**config.mk**
```make
export PLATFORM = ihp-sg13g2
export DESIGN_NAME = prbs_gen_multi
export DESIGN_NICKNAME = d
export VERILOG_FILES = /design/src/rtl/prbs_gen_multi.sv
export SDC_FILE = /design/constraint.sdc
export NUM_CORES = 1
export LEC_CHECK = 0
export BUFFER_PORTS_ARGS = -buffer_cell sg13g2_buf_2
export CAP_MARGIN = 20
export CORE_ASPECT_RATIO = 1.1
export CORE_UTILIZATION = 55
export CTS_BUF_LIST = sg13g2_buf_8
export DETAILED_ROUTE_END_ITERATION = 6
export HOLD_SLACK_MARGIN = 0.06
export PLACE_DENSITY = 0.77
export SLEW_MARGIN = 20
export SYNTH_ARGS = -nofsm -noshare
export SYNTH_HDL_FRONTEND = slang
export SYNTH_SLANG_ARGS = --single-unit
```
**constraint.sdc**
```tcl
create_clock -name clk -period 7.9 [get_ports clk]
set_input_delay 0.395 -clock clk [delete_from_list [all_inputs] [get_ports clk]]
set_output_delay 0.395 -clock clk [all_outputs]
set_load 0.05 [all_outputs]
```
**src/rtl/prbs_gen_multi.sv**
```systemverilog
// prbs_gen_multi: run-time selectable PRBS7/15/23/31 word generator with seed load,
// single-shot and periodic bit-0 error injection, and a saturating corrupted-word count.
module prbs_gen_multi #(
    parameter int          WIDTH = 32,
    parameter logic [30:0] SEED  = 31'h7FFFFFFF,
    parameter int          PER_W = 16
) (
    input  logic             clk,
    input  logic             reset,
    input  logic             en,
    input  logic [1:0]       poly_sel,
    input  logic             seed_load,
    input  logic [30:0]      seed,
    input  logic             inj_err,
    input  logic [PER_W-1:0] err_period,
    output logic [WIDTH-1:0] prbs,
    output logic             prbs_valid,
    output logic [31:0]      err_cnt
);
    logic [30:0]      state_q, state_d, lfsr, ld_seed;
    logic [1:0]       poly_q, poly_d;
    logic             pend_q, pend_d, valid_q, step, hit, flip, fb;
    logic [PER_W-1:0] per_cnt_q, per_cnt_d, per_q, per_d, p_eff;
    logic [WIDTH-1:0] prbs_q, prbs_d, word;
    logic [31:0]      err_cnt_q, err_cnt_d;

    function automatic logic [30:0] pmask(input logic [1:0] p);
        return p == 2'd0 ? 31'h7F : p == 2'd1 ? 31'h7FFF : p == 2'd2 ? 31'h7FFFFF : 31'h7FFFFFFF;
    endfunction

    function automatic logic tap(input logic [30:0] s, input logic [1:0] p);
        return p == 2'd0 ? s[6] ^ s[5] : p == 2'd1 ? s[14] ^ s[13] : p == 2'd2 ? s[22] ^ s[17] : s[30] ^ s[27];
    endfunction

    // WIDTH Fibonacci steps per cycle; the first bit in time lands in the MSB
    always_comb begin
        lfsr = state_q;
        word = '0;
        fb   = 1'b0;
        for (int i = 0; i < WIDTH; i++) begin
            fb                = tap(lfsr, poly_q);
            lfsr              = {lfsr[29:0], fb} & pmask(poly_q);
            word[WIDTH-1-i]   = fb;
        end
    end

    // The period is sampled only at the start of each interval, so changes apply after a wrap
    always_comb begin
        step      = en & ~seed_load;
        p_eff     = per_cnt_q == '0 ? err_period : per_q;
        hit       = (p_eff != '0) && (per_cnt_q == p_eff - PER_W'(1));
        flip      = step & (pend_q | hit);
        ld_seed   = seed & pmask(poly_sel);
        state_d   = seed_load ? (ld_seed == '0 ? pmask(poly_sel) : ld_seed) : step ? lfsr : state_q;
        poly_d    = seed_load ? poly_sel : poly_q;
        pend_d    = inj_err | (pend_q & ~step);
        per_cnt_d = seed_load ? '0 : !step ? per_cnt_q : (p_eff == '0 || hit) ? '0 : per_cnt_q + PER_W'(1);
        per_d     = step ? p_eff : per_q;
        prbs_d    = step ? word ^ WIDTH'(flip) : prbs_q;
        err_cnt_d = (flip && err_cnt_q != '1) ? err_cnt_q + 32'd1 : err_cnt_q;
    end

    always_ff @(posedge clk or posedge reset) begin
        if (reset) begin
            state_q   <= SEED;
            poly_q    <= 2'b11;
            pend_q    <= 1'b0;
            per_cnt_q <= '0;
            per_q     <= '0;
            prbs_q    <= '0;
            valid_q   <= 1'b0;
            err_cnt_q <= '0;
        end else begin
            state_q   <= state_d;
            poly_q    <= poly_d;
            pend_q    <= pend_d;
            per_cnt_q <= per_cnt_d;
            per_q     <= per_d;
            prbs_q    <= prbs_d;
            valid_q   <= step;
            err_cnt_q <= err_cnt_d;
        end
    end

    assign prbs       = prbs_q;
    assign prbs_valid = valid_q;
    assign err_cnt    = err_cnt_q;
endmodule

```
==> results of run 1 <==
==> power by group through the flow <==
stage	Clock [mW]	Combinational, mW	Sequential [mW]
6_report	0.674	0.734	1.14
5_1_grt	0.710	0.786	1.15
4_1_cts	0.678	0.728	1.14
3_5_place_dp	0	0.723	1.15
3_3_place_gp	0	0.712	1.15
2_1_floorplan	0	0.480	1.22
==> per-layer routing <==
metal / up-vias / wire, um
Metal1: 4233 / -
Metal2: 4047 / 19000
Metal3: 328 / 15100
Metal4: 4 / 2180
Metal5: - / 68
==> state kept, by name, indices dropped and copies added, names as in the netlist <==
register / count
per_q: 16
per_cnt_q: 16
prbs: 32
poly_q: 2
state_q: 31
pend_q: 1
prbs_valid: 1
err_cnt: 32
==> worst paths after layout <==
check | startpoint | endpoint | slack (ps) | cells after the start
max | per_cnt_q[12] | err_cnt[21] | 4730 | 14
min | inj_err | pend_q | 270 | 2
max reg2reg | per_cnt_q[12] | err_cnt[21] | 4730 | 14
min reg2reg | prbs[21] | prbs[21] | 280 | 2
max in group asynchronous | reset | state_q[4] | 6260 | 8
min in group asynchronous | reset | per_q[14] | 560 | 3
==> cell usage after synthesis (all sizes together) <==
| cell | count | area share [%] |
|---|---|---|
| mux4 | 1 | 0.22 |
| a22oi | 25 | 1.6 |
| nor2 | 70 | 3.0 |
| dfrbpq | 131 | 37 |
| nand4 | 21 | 1.3 |
| nor4 | 33 | 3.1 |
| inv | 27 | 0.85 |
| a21oi | 59 | 3.1 |
| a221oi | 11 | 0.92 |
| nand2b | 15 | 0.79 |
| mux2 | 61 | 6.4 |
| nor3 | 45 | 3.1 |
| nand3b | 6 | 0.44 |
| buf | 111 | 6.9 |
| or4 | 4 | 0.34 |
| and2 | 12 | 0.63 |
| a21o | 19 | 1.4 |
| or3 | 3 | 0.22 |
| o21ai | 104 | 5.5 |
| and4 | 9 | 0.76 |
| or2 | 4 | 0.21 |
| nor2b | 16 | 0.86 |
| xnor2 | 75 | 6.3 |
| nand3 | 36 | 1.9 |
| nand2 | 105 | 4.4 |
| and3 | 10 | 0.73 |
| xor2 | 96 | 8.1 |
==> final cells by class <==
type,count,area [um^2]
Multi-Input combinational cell,840,9550
Inverter,27,147
Clock inverter,3,16.3
Sequential cell,131,6420
Fill cell,1601,11500
Clock buffer,49,1160
Timing Repair Buffer,220,1810
==> critical path: stages (launching register included) <==
cell             delay (ps)
sg13g2_dfrbpq_1         230
sg13g2_nor4_2           200
sg13g2_nand4_1          370
sg13g2_buf_1            230
sg13g2_buf_1            180
sg13g2_mux2_1           180
sg13g2_nor4_1           150
sg13g2_a221oi_1          90
sg13g2_nor3_2            90
sg13g2_nand4_1          360
sg13g2_nor2b_2          240
sg13g2_buf_1            190
sg13g2_buf_1            220
sg13g2_nor4_2           190
sg13g2_xor2_1           130
==> kinds of logic (layout without fill, tap and decap cells) <==
family / Yosys count / in the layout / share of synthesized area [%]
AND/OR/NAND/NOR: 389 / 389 / 21.8
AO/OA/AOI/OAI: 218 / 218 / 12.4
XOR/XNOR: 171 / 171 / 14.3
buffers and inverters: 138 / 299 / 7.73
flip-flops: 131 / 131 / 37.1
multiplexers: 62 / 62 / 6.63
==> out/results.tsv, run 1 <==
stage	metric	value	unit
run_status	run_status	complete, but fails checks	
run_status	failing_checks	fanout limit	
routing	num_vias	8612	
timing	final.setup_skew	11.0	ps
cts	clkTransAtPathRegs	20	ps
routing	ant_nets	0	
cells_and_area	antennaDiodeCount	0	
yosys	synth.distinct_cells	36	
routing	drt_pass1_iterations	5	
cts	clk_path_buf_depth	3	
placement	hpwl	28.4	mm
grt	globalRoutemetal3Util	15.5	%
timing	worst_slew_pin_slew	558	ps
routing	drt_wl_cell	28.6	um
cells_and_area	mostFrequentLayoutCell	sg13g2_dfrbpq_1	
setup_path	worst_ep_arrival_time	3350	ps
die	floorplan.tapcells	0	
die	dieWidth	204	um
yosys	ys_seq_area_share	37.1	%
die	core.rowCount	48	
routing	avgViaCountPerCell	6.78	
power	leakagePower	831	nW
placement	gp_congestion	0.562	
timing	fanout_violations	1	
cts	numCtsBuffers	49	
setup_path	timing_worst_setup_path_type	reg2reg	
timing	max-slew-margin-rel	77.7	%
grt	largest_net_degree_at_the_start_of_global_routing	17	
timing	final.min_clock_period	3170	ps
grt	grt_use_metal4	0.628	%
yosys	synthesis.area	0.0173	mm^2
placement	placement.setup.worst_slack	4810	ps
run	cap_viol_max_count	0	
yosys	avgSynthCellArea	15.6	um^2
power	seq_power_share	44.8	%
cells_and_area	finish.utilization	62.5	%
grt	grt_pass1_vias	8515	
cells_and_area	synthToLayoutAreaGrowth	10.4	%
power	switching_share	29.6	%
setup_path	setup.worst_path.start_class	flip-flop	
timing	report.final.setup_viol	0	
timing	timing.fmax	0.315	GHz
min_path	min_delay_path_class	in2reg	
power	p_int	1.79	mW
cts	insertion_delay	310	ps
placement	dpl_cell_area	0.0179	mm^2
timing	setup_total_negative_slack	0	ps
cts	cts_htree_levels	5	
die	num_io_pins	119	
placement	place.port_buffers	118	
timing	worst_hold_margin	269	ps
routing	finalWirelength	36.4	mm
power	pwr-share-clk	26.4	%
cts	postCtsSetupBuffers	0	
cts	clock_tree.root_cell	sg13g2_buf_8	
placement	numPlacedInstances	1218	
cts	cts.hold.buffers_added	0	
yosys	syn_nets	1163	
power	p_comb_share	28.8	%
cts	post_cts_resized	0	
timing	drv_slew	0	
power	p_sw	0.755	mW
grt	track_usage	10.8	%
grt	global_route.overflow_total	0	
power	vdd.ir_drop.worst	0.00473	V
die	core-area	0.0306	mm^2
routing	drt_drc_violations_left	0	
cells_and_area	finish.cell_count_without_fillers	1270	
timing	timing.final.hold_violations	0	
die	start_util	56.6	%
die	floorplan.die_area	0.0451	mm^2
grt	busiest_layer	Metal2	
yosys	yosys_warnings	1	
cells_and_area	finish.net_count	1323	
grt	grt_pass1_wl	56.5	mm
power	p_per_area	134	mW/mm^2
setup_path	capturing_element_type_of_the_critical_path	flip-flop	
setup_path	critical_path_required	8080	ps
setup_path	critical_path.max_fanout	8	
cells_and_area	post_route_cells_drive_above_1_share	16.1	%
power	design_power_total	2.55	mW
timing	setup_repair_after_global_routing_missed_its_margin	no	
timing	fin_ws	4730	ps
die	die_h	221	um
yosys	ys_ff_latch	131	
cells_and_area	final_cell_mix	sg13g2_dfrbpq_1 (131), sg13g2_buf_2 (118), sg13g2_nand2_1 (105)	
grt	antenna_violations_before_repair	0	
timing	post-route-period-util	40.2	%
cts	clock-sinks	131	
yosys	synthesized_instance_count	1109	
routing	detail_route.iter0.violations	578	
cells_and_area	post_layout_instance_area	0.0191	mm^2
cts	cts_tree	done	
grt	metal2_usage	28.4	%
Power figures use the tool's default switching activity.
==> run 2: changes to the inputs <==
ABC_AREA = 1   (was not set)
PLACE_DENSITY = 0.8   (was 0.77)
clock period = 2.6 ns   (was 7.9 ns; I/O delays follow)
==> out/results.tsv, run 2 <==
stage	metric	value	unit
timing	report.final.setup_viol	24	
cts	cts_tree	done	
cts	clock_tree.root_cell	sg13g2_buf_8	
timing	setup_repair_after_global_routing_missed_its_margin	yes	
yosys	dominantRegCellSynth	sg13g2_dfrbpq_1	
die	num_io_pins	119	
cts	clock-sinks	131	
yosys	synthesized_instance_count	1273	
cts	clkTransAtPathRegs	20	ps
die	core-area	0.0293	mm^2
yosys	ys_ff_latch	131	
yosys	library_cell_with_the_highest_instance_count_after_synthesis	sg13g2_nand2_1	
cts	numCtsBuffers	49	
grt	global_route.overflow_total	0	
yosys	synth.area.top_cells	sg13g2_dfrbpq_1 (39%), sg13g2_nand2_1 (14%), sg13g2_a21oi_1 (6.6%)	
setup_path	timing_worst_setup_path_type	reg2reg	
yosys	synthesis.area	0.0166	mm^2
cts	clk_path_buf_depth	3	
yosys	ys_seq_area_share	38.6	%
cells_and_area	synthToLayoutAreaGrowth	24.1	%
routing	avgViaCountPerCell	6.06	
timing	post-route-period-util	102	%
timing	fin_ws	-51.9	ps
setup_path	critical_path.most_common_cell	sg13g2_buf_1	
cells_and_area	post_route_cells_drive_above_1_share	19.5	%
power	p_per_area	376	mW/mm^2
timing	timing.fmax	0.377	GHz
cts	cts_htree_levels	5	
cells_and_area	filler_cell_count	1426	
run_status	run_status	complete, but fails checks	
grt	grt_pass1_vias	9107	
timing	drv_slew	0	
min_path	min_from	seed[20]	
timing	final.setup_skew	8.65	ps
run_status	failing_checks	fanout limit, setup timing	
grt	antenna_violations_before_repair	0	
routing	finalWirelength	38.6	mm
grt	track_usage	11.1	%
yosys	syn_nets	1327	
cts	insertion_delay	310	ps
yosys	synth.distinct_cells	32	
setup_path	r2r_start	per_cnt_q[15]	
yosys	yosysTopAreaCell	sg13g2_dfrbpq_1	
yosys	post-synth-top-area-fraction	38.6	%
cells_and_area	mostFrequentLayoutCell	sg13g2_nand2_1	
setup_path	worst_ep_arrival_time	2830	ps
run	cap_viol_max_count	0	
die	dieWidth	201	um
setup_path	setup.worst_path.start_class	flip-flop	
grt	largest_net_degree_at_the_start_of_global_routing	17	
power	vdd.ir_drop.worst	0.00445	V
placement	hpwl	29.1	mm
timing	worst_slew_pin_slew	342	ps
routing	drt_wl_cell	23.8	um
min_path	min_delay_path_class	in2reg	
setup_path	sum_of_buffers_and_inverters_on_the_critical_path	25	
yosys	synth.cells.most_frequent	sg13g2_nand2_1 (317), sg13g2_dfrbpq_1 (131), sg13g2_a21oi_1 (121)	
yosys	avgSynthCellArea	13.1	um^2
placement	place.port_buffers	118	
setup_path	critical_path_required	2780	ps
die	floorplan.tapcells	0	
setup_path	critical_path.max_fanout	8	
setup_path	crit_path_start	per_cnt_q[15]	
cells_and_area	antennaDiodeCount	0	
timing	final.min_clock_period	2650	ps
grt	grt_pass1_wl	57.6	mm
power	design_power_total	7.77	mW
timing	setup_total_negative_slack	-531	ps
routing	drt_pass1_iterations	5	
placement	gp_congestion	0.561	
timing	fanout_violations	1	
setup_path	capturing_element_type_of_the_critical_path	flip-flop	
timing	timing.final.hold_violations	0	
die	floorplan.die_area	0.0437	mm^2
die	start_util	56.7	%
routing	ant_nets	0	
die	die_h	217	um
cells_and_area	finish.net_count	1671	
die	core.rowCount	47	
setup_path	critical_path.slowest_cell	sg13g2_dfrbpq_2	
routing	drt_drc_violations_left	0	
power	leakagePower	683	nW
cells_and_area	final_cell_mix	sg13g2_nand2_1 (268), sg13g2_buf_1 (206), sg13g2_buf_2 (135)	
setup_path	crit_path_max_incr_delay	190	ps
timing	max-slew-margin-rel	86.4	%
setup_path	critical_path.top_delay_family	buffers and inverters	
routing	num_vias	9797	
yosys	yosys_warnings	1	
routing	detail_route.iter0.violations	724	
run 2: cell types whose count changed after synthesis, moves of 25 or more:
cell	previous run	this run
sg13g2_a21oi_1	59	121
sg13g2_inv_1	27	111
sg13g2_mux2_1	60	20
sg13g2_nand2_1	105	317
sg13g2_nand3_1	36	78
sg13g2_nand4_1	21	46
sg13g2_xnor2_1	75	50
sg13g2_xor2_1	96	29
run 2: layout make-up:
type | instances | area (um^2) | area share (%)
Multi-Input combinational cell | 955 | 9200 | 44.6
Timing Repair Buffer | 368 | 3230 | 15.6
Sequential cell | 131 | 6430 | 31.1
Clock buffer | 49 | 1160 | 5.60
Inverter | 112 | 615 | 2.98
Clock inverter | 3 | 16.3 | 0.0791
run 2: worst reg2reg max path, delay by kind of cell (launching register included):
family                 cells  stage delay [ps]
buffers and inverters     25             1770
AOI/OAI and AO/OA          2              190
DFF                        1              190
and+or+nand+nor            4              380
run 2: power by group:
part | internal (mW) | switching, mW
clock network | 1.38 | 0.662
registers | 3.20 | 0.188
logic | 0.865 | 1.48
total | 5.44 | 2.33
run 2: routing by layer:
| layer | track usage [%] | up-vias | wire (um) |
|---|---|---|---|
| Metal5 | 0 | - | 11 |
| Metal1 | - | 5003 | - |
| Metal4 | 0 | 5 | 2260 |
| Metal3 | 18.5 | 382 | 17400 |
| Metal2 | 26.4 | 4407 | 18900 |
run 2: logic make-up (layout without fill, tap and decap cells):
| group | after synthesis | in the layout | share of synthesized area [%] |
|---|---|---|---|
| AOI/OAI and AO/OA | 243 | 243 | 13.9 |
| xor gates and xnor gates | 79 | 79 | 6.89 |
| buffers and inverters | 187 | 532 | 8.06 |
| DFF | 131 | 131 | 38.6 |
| muxes | 20 | 20 | 2.18 |
| and+or+nand+nor | 613 | 613 | 30.4 |
run 2: per-stage QoR:
stage | utilization [%] | cells | area, um^2 | hold WS [ps] | setup slack, ps
floorplan | - | 1273 | 16700 | 207 | -160
global placement | 62.2 | 1475 | 18200 | 279 | 5.11
detailed placement | 62.2 | 1475 | 18200 | 283 | -78.6
CTS | 67.3 | 1552 | 19800 | 66.0 | -17.4
global route | 70.4 | 1618 | 20600 | 62.7 | -271
finish | 70.4 | 1618 | 20600 | 92.0 | -51.9
run 2: path summary, 6_finish.rpt:
| check | end | slack [ps] | cells after the start |
|---|---|---|---|
| worst min-delay path | state_q[20] | 90 | 4 |
| min in group asynchronous | err_cnt[2] | 230 | 2 |
| max in group asynchronous | state_q[23] | 1720 | 5 |
| worst max register to register | per_q[7] | -50 | 31 |
| worst max-delay path | per_q[7] | -50 | 31 |
| worst min register to register | prbs[13] | 300 | 2 |
run 2: timing repair:
| item | 4_1_cts | 5_1_grt |
|---|---|---|
| setup buffers | 12 | 68 |
| hold endpoints to repair | 14 | 0 |
| resized for setup | 11 | 97 |
| cloned | 0 | 0 |
| pin swaps | 8 | 42 |
| endpoints found under the setup margin | 41 | 60 |
| hold buffers | 13 | 0 |
